$ cat config.mk
export PLATFORM = asap7
export DESIGN_NAME = uart_tx
export DESIGN_NICKNAME = d
export VERILOG_FILES = /design/src/rtl/uart_tx.sv
export SDC_FILE = /design/constraint.sdc
export NUM_CORES = 1
export LEC_CHECK = 0
export BUFFER_PORTS_ARGS = -buffer_cell BUFx2_ASAP7_75t_R
export CAP_MARGIN = 20
export CORE_MARGIN = 1
export CORE_UTILIZATION = 45
export CORNER = TC
export DETAILED_ROUTE_END_ITERATION = 10
export HOLD_SLACK_MARGIN = 12.0
export MAX_ROUTING_LAYER = M5
export PLACE_DENSITY_LB_ADDON = 0.15
export SYNTH_ARGS = -nofsm -noshare
export SYNTH_HDL_FRONTEND = slang
export SYNTH_SLANG_ARGS = --single-unit
$ cat constraint.sdc
# times in ps, capacitances in fF
create_clock -name clk_50M -period 360 [get_ports clk_50M]
set_input_delay 54 -clock clk_50M [delete_from_list [all_inputs] [get_ports clk_50M]]
set_output_delay 54 -clock clk_50M [all_outputs]
set_load 1 [all_outputs]
$ cat src/rtl/uart_tx.sv
// UART transmitter: 8-bit LSB-first frames with optional parity and 1/2 stop bits,
// fed through a one-entry holding register so frames can go out back-to-back.
module uart_tx #(
  parameter int CLKS_PER_BIT = 434,
  parameter int PARITY_EN    = 0,
  parameter int PARITY_ODD   = 0,
  parameter int STOP_BITS    = 1
) (
  input  logic       clk_50M,
  input  logic       i_rst_n,
  input  logic [7:0] i_data_byte,
  input  logic       i_data_valid,
  output logic       o_data_ready,
  output logic       o_Tx,
  output logic       o_tx_active,
  output logic       o_tx_done
);

  typedef enum logic [2:0] {
    S_IDLE,
    S_START,
    S_DATA,
    S_PARITY,
    S_STOP
  } state_t;

  localparam logic [15:0] CNT_LAST = 16'(CLKS_PER_BIT - 1);
  localparam logic        PAR_ODD  = (PARITY_ODD != 0);
  localparam logic        PAR_EN   = (PARITY_EN != 0);
  localparam logic        ONE_STOP = (STOP_BITS == 1);

  state_t      state_q, state_d;
  logic [15:0] cnt_q, cnt_d;
  logic [2:0]  bit_idx_q, bit_idx_d;
  logic        stop_idx_q, stop_idx_d;
  logic [7:0]  shift_q, shift_d;
  logic [7:0]  hold_q, hold_d;
  logic        hold_full_q, hold_full_d;
  logic        tx_q, tx_d;
  logic        active_q, active_d;
  logic        done_q, done_d;

  logic accept;
  logic take;
  logic bit_end;
  logic last_stop;

  assign accept    = i_data_valid && !hold_full_q;
  assign bit_end   = (cnt_q == CNT_LAST);
  assign last_stop = ONE_STOP || stop_idx_q;

  // Line outputs are registered from the current state, so o_Tx lags the FSM
  // by one cycle; o_tx_done is aligned to the last stop cycle on the line.
  always_comb begin
    state_d    = state_q;
    cnt_d      = bit_end ? '0 : cnt_q + 16'd1;
    bit_idx_d  = bit_idx_q;
    stop_idx_d = stop_idx_q;
    shift_d    = shift_q;
    take       = 1'b0;
    tx_d       = 1'b1;
    done_d     = 1'b0;
    active_d   = (state_q != S_IDLE);

    case (state_q)
      S_IDLE: begin
        cnt_d = '0;
        if (hold_full_q) begin
          shift_d = hold_q;
          take    = 1'b1;
          state_d = S_START;
        end
      end
      S_START: begin
        tx_d = 1'b0;
        if (bit_end) begin
          state_d   = S_DATA;
          bit_idx_d = '0;
        end
      end
      S_DATA: begin
        tx_d = shift_q[bit_idx_q];
        if (bit_end) begin
          if (bit_idx_q == 3'd7) begin
            state_d    = PAR_EN ? S_PARITY : S_STOP;
            stop_idx_d = 1'b0;
          end else begin
            bit_idx_d = bit_idx_q + 3'd1;
          end
        end
      end
      S_PARITY: begin
        tx_d = (^shift_q) ^ PAR_ODD;
        if (bit_end) begin
          state_d    = S_STOP;
          stop_idx_d = 1'b0;
        end
      end
      S_STOP: begin
        tx_d = 1'b1;
        if (bit_end) begin
          if (last_stop) begin
            done_d = 1'b1;
            if (hold_full_q) begin
              shift_d = hold_q;
              take    = 1'b1;
              state_d = S_START;
            end else begin
              state_d = S_IDLE;
            end
          end else begin
            stop_idx_d = 1'b1;
          end
        end
      end
      default: state_d = S_IDLE;
    endcase

    hold_d      = accept ? i_data_byte : hold_q;
    hold_full_d = accept ? 1'b1 : (take ? 1'b0 : hold_full_q);
  end

  always_ff @(posedge clk_50M or negedge i_rst_n) begin
    if (!i_rst_n) begin
      state_q     <= S_IDLE;
      cnt_q       <= '0;
      bit_idx_q   <= '0;
      stop_idx_q  <= 1'b0;
      shift_q     <= '0;
      hold_q      <= '0;
      hold_full_q <= 1'b0;
      tx_q        <= 1'b1;
      active_q    <= 1'b0;
      done_q      <= 1'b0;
    end else begin
      state_q     <= state_d;
      cnt_q       <= cnt_d;
      bit_idx_q   <= bit_idx_d;
      stop_idx_q  <= stop_idx_d;
      shift_q     <= shift_d;
      hold_q      <= hold_d;
      hold_full_q <= hold_full_d;
      tx_q        <= tx_d;
      active_q    <= active_d;
      done_q      <= done_d;
    end
  end

  assign o_data_ready = !hold_full_q;
  assign o_Tx         = tx_q;
  assign o_tx_active  = active_q;
  assign o_tx_done    = done_q;

endmodule
After elaboration in Yosys (flattened, before gate mapping)
Index checks and enable logic that the tools add are counted.

word-level totals
  logic and storage cells = 63
  input port bits = 11
  output and inout port bits = 4
  register bits after elaboration = 42

cells by class
  eq/ne operators = 13
  add/sub/neg operators = 2
  magnitude comparators = 1
  reductions and logical operators = 11
  muxes and demuxes = 27

operators by type and width
  kind                   number
  $mux 16                2
  $mux 3                 9
  $add 16x1->16 const B  1
  $eq 16x9->1 const B    1
  $mux 8                 2
  $pmux 8 s2             1
  $pmux 3 s5             1
  $ne 2x2->1 const B     7
  $mux 1                 8
  $reduce_xor 8->1       1
  $eq 3x2->1 const B     2
  $eq 3x3->1 const B     2
  $pmux 3 s2             1
  $reduce_and 6->1       1
  $reduce_bool 2->1      3
  $lt 3x4->1 const B     1
  $reduce_and 4->1       1
  $add 3x1->3 const B    1
  $bmux 1 s3             1
  $eq 3x1->1 const B     1
  $logic_not 3->1        1
  $pmux 1 s3             1
  $reduce_bool 3->1      1
  $pmux 1 s2             1
  other kinds (3)        3

Depth between registers and ports, before layout
Gate-level depths: netlist of the first run.

  word-level depth = 5
  depth in mapped cells = 7
  mapped depth without buffers = 5

Least setup slack after synthesis of the first run
No wires, ideal clock.

  kind = register to register
  start = reg cnt_q[0]
  end = reg cnt_q[15]
  period minus slack after synthesis = 324.4 ps
  setup slack = 35.6 ps
  setup time = 18.5 ps
  arrival time = 305.9 ps
  cell stages (with the launch flop) = 6
  buffers on the path = 0
  data required time = 341.5 ps
  cell sequence = DFFASRHQNx1 -> OR5x1 -> OR4x1 -> OR5x1 -> XOR2x2 -> AND2x4

between the ends
  cells in the longest elaborated chain, start to end = 3
  elaborated cells between the ends (all ways) = 4
  classes of those cells = 1 x add/sub; 1 x eq/ne; 2 x mux

RTL lines
  what                                                 line    source
  start: declaration                                   33      logic [15:0] cnt_q, cnt_d;
  start signal: assignment                             137     cnt_q <= cnt_d;
  $add 16x1->16 / $eq 16x9->1 (equally long branches)  56, 49
  $mux 16 (*)                                          56      cnt_d = bit_end ? '0 : cnt_q + 16'd1;
  $mux 16 (*)                                          65      case (state_q)
  via cnt_d[15]                                        33

Mark *: on every way through the listed nets, which the timed path passes. The rest lies on a longest branch.
A chain may end at the register's enable or synchronous reset.

Worst setup path after layout of the first run
  start = reg cnt_q[1]
  end = reg cnt_q[15]

The elaborated chain is that of the path after synthesis.

==> out/qor.txt, run 1 <==
===============================================================================================
Total negative slack for setup checks                                                      0 ps
Buffer depth of the longest clock path                                                        2
Number of synthesized register bits                                                          42
I/O pin cnt                                                                                  15
Max Transition Viols Final                                                                    0
Synthesized area per cell                                                          0.1530 sq um
Via total after detailed routing                                                           1967
Routability congestion estimate                                                          0.5681
Number of port buffers                                                                       14
Commonest cells post-synth                                                         DFFASRHQNx1, AND3x1, NAND2x1
CTS Root Buffer Type                                                                      BUFx2
Signed area change from the synthesized netlist to the final layout                      18.45%
Clock tree from TritonCTS                                                                 built
FP Rows                                                                                      30
Endpoint kind of the worst setup timing path                                               flop
Post-synthesis sequential area ratio                                                     51.00%
First DRT Iteration DRCs                                                                     27
Post-layout instance area                                                           36.97 sq um
Share of flip-flops with an asynchronous set or reset                                    100.0%
Startpoint type of the worst setup path                                                    flop
Initial Utilization                                                                      46.65%
Share of the synthesized area in the top cell type                                       51.00%
Crit path DAT                                                                            358 ps
Filler cells                                                                                362
Class of the tightest hold or removal check                                         in -> async
Wire length of the first global-routing pass                                             811 um
Top cells by area in the synthesized netlist                                       DFFASRHQNx1, AND3x1, NAND2x1, AOI21x1, OA21x2
Layout cell share with drive strength beyond 1                                           26.28%
Data required, critical path                                                             403 ps
Vias in the first global route                                                             1816
Power density over cell area                                                       12530 mW/mm^2
Cell taking the most area after synthesis                                           DFFASRHQNx1
Clock input transition at the sequential cells of the worst setup and hold paths          39 ps
CP max FO                                                                                     6
Number of nets at the end of the flow                                                       285
Slew @ Worst Pin                                                                       141.2 ps
Worst clock skew                                                                       5.629 ps
Insertion delay to the later sink of the worst-skew pair                                  54 ps
Result of the run                                                                     completed
# H-tree levels                                                                               2
RSZ-0062 raised after global routing                                                         no
Die area                                                                            106.7 sq um
Leak Pwr                                                                               23.65 nW
Total clock sinks                                                                            42
First-pass detailed-route iteration total                                                     3
Hold violation total from the final report                                                    0
Relative slew slack                                                                      55.86%
Top flip-flop cell by instance count after synthesis                                DFFASRHQNx1
Ys Warns                                                                                      1
Number of distinct library cells after synthesis                                             27
Number of setup violations in the final report                                                0
Number of buffers inserted during clock tree synthesis                                        5
Setup Slack @ Placement                                                                50.89 ps
Pin count of the biggest net entering global routing                                         28
Detailed-placement wirelength estimate                                                   340 um
Post-synthesis cell area                                                            31.22 sq um
Global Route Usage Sum                                                                   7.478%
Routed wirelength normalized by instance count                                         1.407 um
Wirelength, routed                                                                       470 um
Chip Height                                                                            10.33 um
Placed inst area                                                                    35.71 sq um
# Max-Cap Violations                                                                          0
Residual DRC                                                                                  0
IR Drop Worst-Case VDD                                                               0.002876 V
Worst hold-check slack                                                                 25.17 ps
Final critical path time including I/O delays and setup                                314.7 ps
Antenna diodes                                                                                0
Slack of the critical path                                                             45.34 ps
Most common cell in the synthesized netlist                                         DFFASRHQNx1
Number of cells produced by synthesis                                                       204
Highest Clock Rate                                                                     3178 MHz
Quantity of gates resized following cts                                                       0
Number of routed nets with antenna violations                                                 0
Start-to-end type of the worst setup path                                            reg -> reg
X dimension of the die                                                                 10.33 um
Fraction of the cycle the final worst path needs                                         87.41%
Via-to-Cell Ratio                                                                         5.889
Placeable core region                                                               66.92 sq um
Residual overflow from global routing                                                         0
===============================================================================================
## layout by cell type (no fill, tap or decap), drive strengths merged
master | netlist | layout
AO21 | 6 | 6
NOR2 | 5 | 5
AND5 | 1 | 1
OA21 | 10 | 10
AO32 | 1 | 1
OR4 | 4 | 4
TIEHI | 1 | 42
AOI21 | 11 | 11
OAI21 | 4 | 4
AO22 | 2 | 2
OA211 | 2 | 2
OR3 | 8 | 8
NAND2 | 28 | 28
BUF | 7 | 34
NAND3 | 1 | 1
OR2 | 8 | 8
AND3 | 30 | 30
XOR2 | 3 | 3
AND2 | 6 | 6
XNOR2 | 6 | 6
INV | 13 | 15
DFFASRHQN | 42 | 42
OR5 | 2 | 2
AND4 | 2 | 2
OAI22 | 1 | 1
## report_power, final
| part | switching (W) | total, W | internal [W] |
|---|---|---|---|
| clock network | 0.0000453 | 0.0000624 | 0.0000170 |
| logic | 0.0000935 | 0.000208 | 0.000115 |
| registers | 0.0000342 | 0.000193 | 0.000159 |
## area by class of cell
cell class	count	area (sq um)	area share (%)
well taps	60	1.750	4.732
tie cells	42	1.837	4.968
clock buffers	5	0.3645	0.9858
inverters	13	0.5686	1.538
clock inverters	2	0.1750	0.4732
multi-input cells	141	14.17	38.33
repair buffers	29	2.187	5.915
flip-flops and latches	42	15.92	43.06
## timing repair
action / 4_1_cts / 5_1_grt
hold buffers: 2 / 8
endpoints found under the setup margin: 0 / 0
hold endpoints to repair: 9 / 8
setup buffers: 0 / 0
## sequential cells by signal (all words and copies together), names as in the netlist
signal and flops:
hold_q 8, o_tx_done 1, state_q 3, cnt_q 16
bit_idx_q 3, o_tx_active 1, shift_q 8, o_Tx 1
hold_full_q 1
## worst paths after layout
kind	endpoint	slack, ps	start	cells past startpoint
max	cnt_q[15]	45	cnt_q[1]	5
min	cnt_q[12]	25	i_rst_n	2
max reg2reg	cnt_q[15]	45	cnt_q[1]	5
min reg2reg	shift_q[6]	61	shift_q[6]	1
max in group asynchronous	cnt_q[4]	246	i_rst_n	3
min in group clk_50M	hold_q[2]	30	i_data_byte[2]	3
## critical path, cell delays in order, from the launching register on
cell         delay (ps)
DFFASRHQNx1          83
OR5x1                51
OR4x1                55
OR5x1                58
XOR2x2               38
AND2x4               18
## per-layer routing
metal	part of all wire (%)	track usage, %	routed length, um	vias to the layer above
M7	0	-	0	-
M5	2.3	1.674	11	0
M2	45	14.31	213	1094
M6	0	-	0	0
M3	46	10.41	218	74
M4	5.5	1.834	26	8
M1	-	-	-	791
## through the flow
stage          instances  power [W]  util [%]
6_report             334  0.0004633     55.25
2_1_floorplan        245  0.0003781         -
3_5_place_dp         317  0.0004048     53.36
3_3_place_gp         317  0.0004034     53.36
4_1_cts              326  0.0004646     54.38
5_1_grt              334  0.0004821     55.25
## logic make-up after synthesis
logic type	synth area share, %
buffers and inverters	3.456
xor gates and xnor gates	4.624
DFF	51.00
other	0.1401
and+or+nand+nor	27.79
AOI/OAI and AO/OA	12.98
(Power assumes the default switching activity.)
==> run 2: changes to the inputs <==
- CELL_PAD_IN_SITES_DETAIL_PLACEMENT: not set -> 1
- CELL_PAD_IN_SITES_GLOBAL_PLACEMENT: not set -> 1
- CORE_UTILIZATION: 45 -> 38
==> out/qor.txt, run 2 (same netlist as run 1, synthesis figures left out) <==
===============================================================================================
Result of the run                                                                     completed   unchanged
Origin of the worst min-delay path                                                 i_data_byte[2]
# Max-Cap Violations                                                                          0   unchanged
Quantity of gates resized following cts                                                       0   unchanged
# H-tree levels                                                                               2   unchanged
Power density over cell area                                                       12670 mW/mm^2   was 12530 mW/mm^2
Most flop-heavy register                                                                  cnt_q   unchanged
Clock tree from TritonCTS                                                                 built   unchanged
Post-layout instance area                                                           37.05 sq um   was 36.97 sq um
Insertion delay to the later sink of the worst-skew pair                                  56 ps   was 54 ps
Routed length on M2                                                                      247 um   was 213 um
FP Rows                                                                                      33   was 30
Final critical path time including I/O delays and setup                                315.3 ps   was 314.7 ps
Number of nets at the end of the flow                                                       283   was 285
Routed length on M4                                                                       30 um   was 26 um
Max Transition Viols Final                                                                    0   unchanged
Residual overflow from global routing                                                         0   unchanged
Via total after detailed routing                                                           2055   was 1967
Family of cells with the greatest summed delay on the critical path                simple AND/OR/NAND/NOR gates   unchanged
Number of flip-flops in the largest register                                                 16   unchanged
Largest registers                                                                  cnt_q x16, hold_q x8, shift_q x8   unchanged
Endpoint kind of the worst setup timing path                                               flop   unchanged
Worst reg-to-reg path cell count                                                              5   unchanged
Leak Pwr                                                                               23.52 nW   was 23.65 nW
Die area                                                                            122.4 sq um   was 106.7 sq um
Routed wirelength normalized by instance count                                         1.605 um   was 1.407 um
Startpoint type of the worst setup path                                                    flop   unchanged
Placed inst area                                                                    35.79 sq um   was 35.71 sq um
I/O pin cnt                                                                                  15   unchanged
Class of the tightest hold or removal check                                           in -> reg   was in -> async
CP max FO                                                                                     6   unchanged
CTS Root Buffer Type                                                                      BUFx2   unchanged
Fin util                                                                                 46.11%   was 55.25%
Filler cells                                                                                531   was 362
Antenna diodes                                                                                0   unchanged
Buffering stage count on the worst path with inverters included                               0   unchanged
Global Route Usage Sum                                                                   7.456%   was 7.478%
Chip Height                                                                            11.06 um   was 10.33 um
Data required, critical path                                                             401 ps   was 403 ps
RSZ-0062 raised after global routing                                                         no   unchanged
First DRT Iteration DRCs                                                                     68   was 27
Most frequent cells in the layout                                                  DFFASRHQNx1, TIEHIx1, AND3x1   unchanged
Number of setup violations in the final report                                                0   unchanged
Wire length of the first global-routing pass                                             916 um   was 811 um
Buffer depth of the longest clock path                                                        2   unchanged
Flop2flop setup slack                                                                     45 ps   about the same
Placeable core region                                                               80.35 sq um   was 66.92 sq um
Fraction of the cycle the final worst path needs                                         87.58%   was 87.41%
Initial Utilization                                                                      38.85%   was 46.65%
Reg-to-Reg End                                                                        cnt_q[15]   unchanged
Vias in the first global route                                                             1938   was 1816
Logic depth of the worst setup path including buffers                                         5   unchanged
Worst clock skew                                                                       6.226 ps   was 5.629 ps
Count of placed standard cells in the final layout, fillers left out                        339   was 334
Slowest stage delay, CP                                                                   83 ps   about the same
Number of port buffers                                                                       14   unchanged
IR Drop Worst-Case VDD                                                               0.002537 V   was 0.002876 V
Cell Count Post-Placement                                                                   322   was 317
First-pass detailed-route iteration total                                                     4   was 3
Hold violation total from the final report                                                    0   unchanged
Slew @ Worst Pin                                                                       188.5 ps   was 141.2 ps
Start-to-end type of the worst setup path                                            reg -> reg   unchanged
Residual DRC                                                                                  0   unchanged
Crit path DAT                                                                            356 ps   was 358 ps
Via-to-Cell Ratio                                                                         6.062   was 5.889
Detailed-placement wirelength estimate                                                 389.8 um   was 340 um
X dimension of the die                                                                 11.06 um   was 10.33 um
Signed area change from the synthesized netlist to the final layout                      18.68%   was 18.45%
Total clock sinks                                                                            42   unchanged
Wirelength, routed                                                                       544 um   was 470 um
End point of the most critical hold path                                              hold_q[2]
Chain of cells forming the critical path                                           OR4x1 > OR4x1 > OR5x1 > XOR2x2 > AND2x4   was OR5x1 > OR4x1 > OR5x1 > XOR2x2 > AND2x4
Number of buffers inserted during clock tree synthesis                                        5   unchanged
Highest Clock Rate                                                                     3172 MHz   was 3178 MHz
Clock input transition at the sequential cells of the worst setup and hold paths          42 ps   was 39 ps
Number of routed nets with antenna violations                                                 0   unchanged
Layout cell share with drive strength beyond 1                                           26.01%   was 26.28%
Most numerous cell on the critical path                                                   OR4x1   was OR5x1
Total negative slack for setup checks                                                      0 ps   unchanged
Total power after layout                                                            0.0004694 W   was 0.0004633 W
Critical Path Slowest Stage Cell                                                    DFFASRHQNx1   unchanged
Pin count of the biggest net entering global routing                                         43   was 28
Amount of wire on M3 after detailed routing                                              256 um   was 218 um
Launch instance of the worst register-to-register path                                 cnt_q[7]   was cnt_q[1]
Relative slew slack                                                                      41.09%   was 55.86%
Routability congestion estimate                                                          0.5708   was 0.5681
Hold Path Depth                                                                               3
===============================================================================================
==> run 2: layout make-up <==
class / count / area (sq um) / area share [%]
tie: 42 / 1.837 / 4.959
sequential: 42 / 15.92 / 42.98
multi-input combinational: 141 / 14.17 / 38.25
timing repair buffer: 27 / 2.027 / 5.470
clock buffer: 6 / 0.4374 / 1.181
clock inverter: 2 / 0.1604 / 0.4329
tap: 66 / 1.925 / 5.195
inverter: 13 / 0.5686 / 1.535
==> run 2: routing by layer <==
| metal | track usage, % | up-vias | share of wire, % |
|---|---|---|---|
| M1 | - | 788 | - |
| M2 | 13.90 | 1187 | 45 |
| M3 | 10.95 | 67 | 47 |
| M4 | 1.873 | 13 | 5.5 |
| M5 | 1.331 | 0 | 1.7 |
| M6 | - | 0 | 0 |
| M7 | - | - | 0 |
==> run 2: stage by stage <==
step	setup WS, ps	hold slack (ps)
CTS	45.30	12.85
detailed placement	49.60	65.91
global route	37.72	24.12
finish	44.72	27.96
floorplan	35.59	27.33
global placement	52.93	63.79
==> run 2: worst max path at each step <==
stage | startpoint | end | slack (ps)
after global placement | cnt_q[1] | cnt_q[15] | 53
after global routing | cnt_q[1] | cnt_q[15] | 38
after floorplan | cnt_q[0] | cnt_q[15] | 36
after detailed placement | cnt_q[1] | cnt_q[15] | 50
after CTS | cnt_q[3] | cnt_q[15] | 45
final | cnt_q[7] | cnt_q[15] | 45
==> run 2: worst register-to-register path: cells and delay by family, from the launching register on <==
family | cells | stage delay, ps
simple gates | 4 | 180
xor+xnor | 1 | 38
flops | 1 | 83
==> run 2: timing repair <==
action | 4_1_cts | 5_1_grt
setup buffers | 0 | 0
hold endpoints to repair | 8 | 1
hold buffers | 8 | 1
==> run 2: where the power goes <==
part           internal (W)   total, W  leakage [nW]  switching, W
Combinational      0.000114   0.000210          16.0     0.0000956
Sequential         0.000159   0.000193          6.89     0.0000347
Clock             0.0000194  0.0000662         0.588     0.0000468
Total              0.000292   0.000469          23.5      0.000177
==> run 3: changes to the inputs <==
- CORE_UTILIZATION: 38 -> 49
==> out/qor.txt, run 3 (same netlist as run 1, synthesis figures left out) <==
===============================================================================================
First-pass detailed-route iteration total                                                     3   was 4
Start-to-end type of the worst setup path                                            reg -> reg   unchanged
Number of port buffers                                                                       14   unchanged
I/O pin cnt                                                                                  15   unchanged
Number of setup violations in the final report                                                0   unchanged
Net switching power of the design                                                   0.0001701 W   was 0.0001770 W
Result of the run                                                                     completed   unchanged
Via total after detailed routing                                                           2001   was 2055
Global Route Usage Sum                                                                   8.677%   was 7.456%
Share of power burned in registers                                                        41.3%   was 41.2%
Cell-internal power                                                                 0.0002978 W   was 0.0002924 W
Part of the power in the clock network                                                    14.2%   was 14.1%
Clock tree from TritonCTS                                                                 built   unchanged
Wire length of the first global-routing pass                                             848 um   was 916 um
Setup Slack @ Placement                                                                48.29 ps   was 49.60 ps
Worst clock skew                                                                       4.883 ps   was 6.226 ps
Class of the tightest hold or removal check                                         in -> async   was in -> reg
Total clock sinks                                                                            42   unchanged
Insertion delay to the later sink of the worst-skew pair                                  53 ps   was 56 ps
Number of nets at the end of the flow                                                       283   unchanged
CTS Root Buffer Type                                                                      BUFx2   unchanged
Data required, critical path                                                             401 ps   about the same
Number of routed nets with antenna violations                                                 0   unchanged
Via-to-Cell Ratio                                                                         6.064   was 6.062
Wirelength, routed                                                                       519 um   was 544 um
Slew @ Worst Pin                                                                       182.4 ps   was 188.5 ps
Routability congestion estimate                                                          0.5868   was 0.5708
Amount of wire on M3 after detailed routing                                              255 um   was 256 um
Crit path DAT                                                                            358 ps   was 356 ps
CP max FO                                                                                     6   unchanged
Number of buffers inserted during clock tree synthesis                                        5   unchanged
Power density over cell area                                                       12710 mW/mm^2   was 12670 mW/mm^2
Combinational share of power                                                              44.5%   was 44.7%
Fraction of the cycle the final worst path needs                                         88.07%   was 87.58%
Slack of the critical path                                                             42.94 ps   was 44.72 ps
# Post-CTS Setup Buffers                                                                      0   unchanged
RSZ-0062 raised after global routing                                                         no   unchanged
Max Transition Viols Final                                                                    0   unchanged
Most flop-heavy register                                                                  cnt_q   unchanged
Layout cell share with drive strength beyond 1                                           25.74%   was 26.01%
Routed wirelength normalized by instance count                                         1.573 um   was 1.605 um
Detailed-placement wirelength estimate                                                 374.2 um   was 389.8 um
Vias in the first global route                                                             1828   was 1938
Largest registers                                                                  cnt_q x16, hold_q x8, shift_q x8   unchanged
Area of combinational cells with multiple inputs                                    14.17 sq um   unchanged
Placeable core region                                                               62.15 sq um   was 80.35 sq um
Signed area change from the synthesized netlist to the final layout                      17.98%   was 18.68%
Routed length on M2                                                                      219 um   was 247 um
Residual DRC                                                                                  0   unchanged
Pin count of the biggest net entering global routing                                         43   unchanged
Startpoint type of the worst setup path                                                    flop   unchanged
Initial Utilization                                                                      50.22%   was 38.85%
FP Rows                                                                                      29   was 33
Sequential cell area in the final layout                                            15.92 sq um   unchanged
Cell Count Post-Placement                                                                   314   was 322
Clock input transition at the sequential cells of the worst setup and hold paths          37 ps   was 42 ps
# Max-Cap Violations                                                                          0   unchanged
Sw Share                                                                                 36.36%   was 37.71%
Chip Height                                                                            9.981 um   was 11.06 um
IR Drop Worst-Case VDD                                                               0.003587 V   was 0.002537 V
Buffer depth of the longest clock path                                                        2   unchanged
Count of placed standard cells in the final layout, fillers left out                        330   was 339
Highest Clock Rate                                                                     3154 MHz   was 3172 MHz
Residual overflow from global routing                                                         0   unchanged
Total negative slack for setup checks                                                      0 ps   unchanged
X dimension of the die                                                                 9.981 um   was 11.06 um
Most frequent cells in the layout                                                  DFFASRHQNx1, TIEHIx1, AND3x1   unchanged
Relative slew slack                                                                      43.01%   was 41.09%
Number of flip-flops in the largest register                                                 16   unchanged
Die area                                                                            99.62 sq um   was 122.4 sq um
Filler cells                                                                                449   was 531
Antenna diodes                                                                                0   unchanged
Final critical path time including I/O delays and setup                                317.1 ps   was 315.3 ps
Endpoint kind of the worst setup timing path                                               flop   unchanged
Leak Pwr                                                                               23.59 nW   was 23.52 nW
# H-tree levels                                                                               2   unchanged
First DRT Iteration DRCs                                                                     49   was 68
Hold violation total from the final report                                                    0   unchanged
Routed length on M4                                                                       35 um   was 30 um
===============================================================================================
[run 3: cell types whose count changed in the layout (fill, tap and decap cells not counted), sizes merged]
cell  previous run  this run
INV             15        14
[run 3: path summary, 6_finish.rpt]
path,to,start,slack [ps],depth (start not counted)
min in group clk_50M,hold_q[1],i_data_byte[1],33,3
min,bit_idx_q[0],i_rst_n,29,1
min reg2reg,shift_q[2],shift_q[2],61,1
max,cnt_q[15],cnt_q[1],43,5
max in group asynchronous,o_Tx,i_rst_n,257,1
max reg2reg,cnt_q[15],cnt_q[1],43,5
[run 3: worst max-delay path, cell delays in order (launching register included)]
cell	delay [ps]
DFFASRHQNx1	82
OR5x1	51
OR4x1	56
OR5x1	58
XOR2x2	38
AND2x4	18
[run 3: per-stage QoR]
| step | total power [W] | hold WS [ps] | area, sq um | util, % |
|---|---|---|---|---|
| after floorplan | 0.0003781 | 27.33 | 33.01 | - |
| after global placement | 0.0004028 | 64.77 | 35.56 | 57.21 |
| after detailed placement | 0.0004050 | 65.26 | 35.56 | 57.21 |
| after CTS | 0.0004695 | 14.81 | 36.17 | 58.20 |
| after global routing | 0.0004883 | 26.74 | 36.83 | 59.25 |
| final | 0.0004680 | 29.01 | 36.83 | 59.25 |
[run 3: power by group through the flow]
| stage | clock [W] | combinational (W) | sequential [W] |
|---|---|---|---|
| 4_1_cts | 0.0000683 | 0.000208 | 0.000194 |
| 2_1_floorplan | 0 | 0.000186 | 0.000192 |
| 3_3_place_gp | 0 | 0.000205 | 0.000197 |
| 3_5_place_dp | 0 | 0.000207 | 0.000198 |
| 6_report | 0.0000667 | 0.000208 | 0.000193 |
| 5_1_grt | 0.0000738 | 0.000219 | 0.000196 |
[run 3: layout make-up]
class / instances / share of cell area (%)
clock buffers: 6 / 1.465
clock inverters: 1 / 0.1979
inverters: 13 / 1.544
multi-input cells: 141 / 38.48
flip-flops and latches: 42 / 43.23
well taps: 58 / 4.592
tie cells: 42 / 4.988
repair buffers: 27 / 5.503
[run 3: layer usage]
metal / GRT usage, % / vias up / share of wire (%)
M1: - / 787 / -
M2: 16.32 / 1123 / 42
M3: 12.51 / 82 / 49
M4: 2.177 / 9 / 6.7
M5: 1.671 / 0 / 1.7
M6: - / 0 / 0
M7: - / - / 0
[run 3: repair_timing]
action | 4_1_cts | 5_1_grt
hold endpoints to repair | 0 | 9
gates resized for setup | 0 | 0
hold buffers | 0 | 9
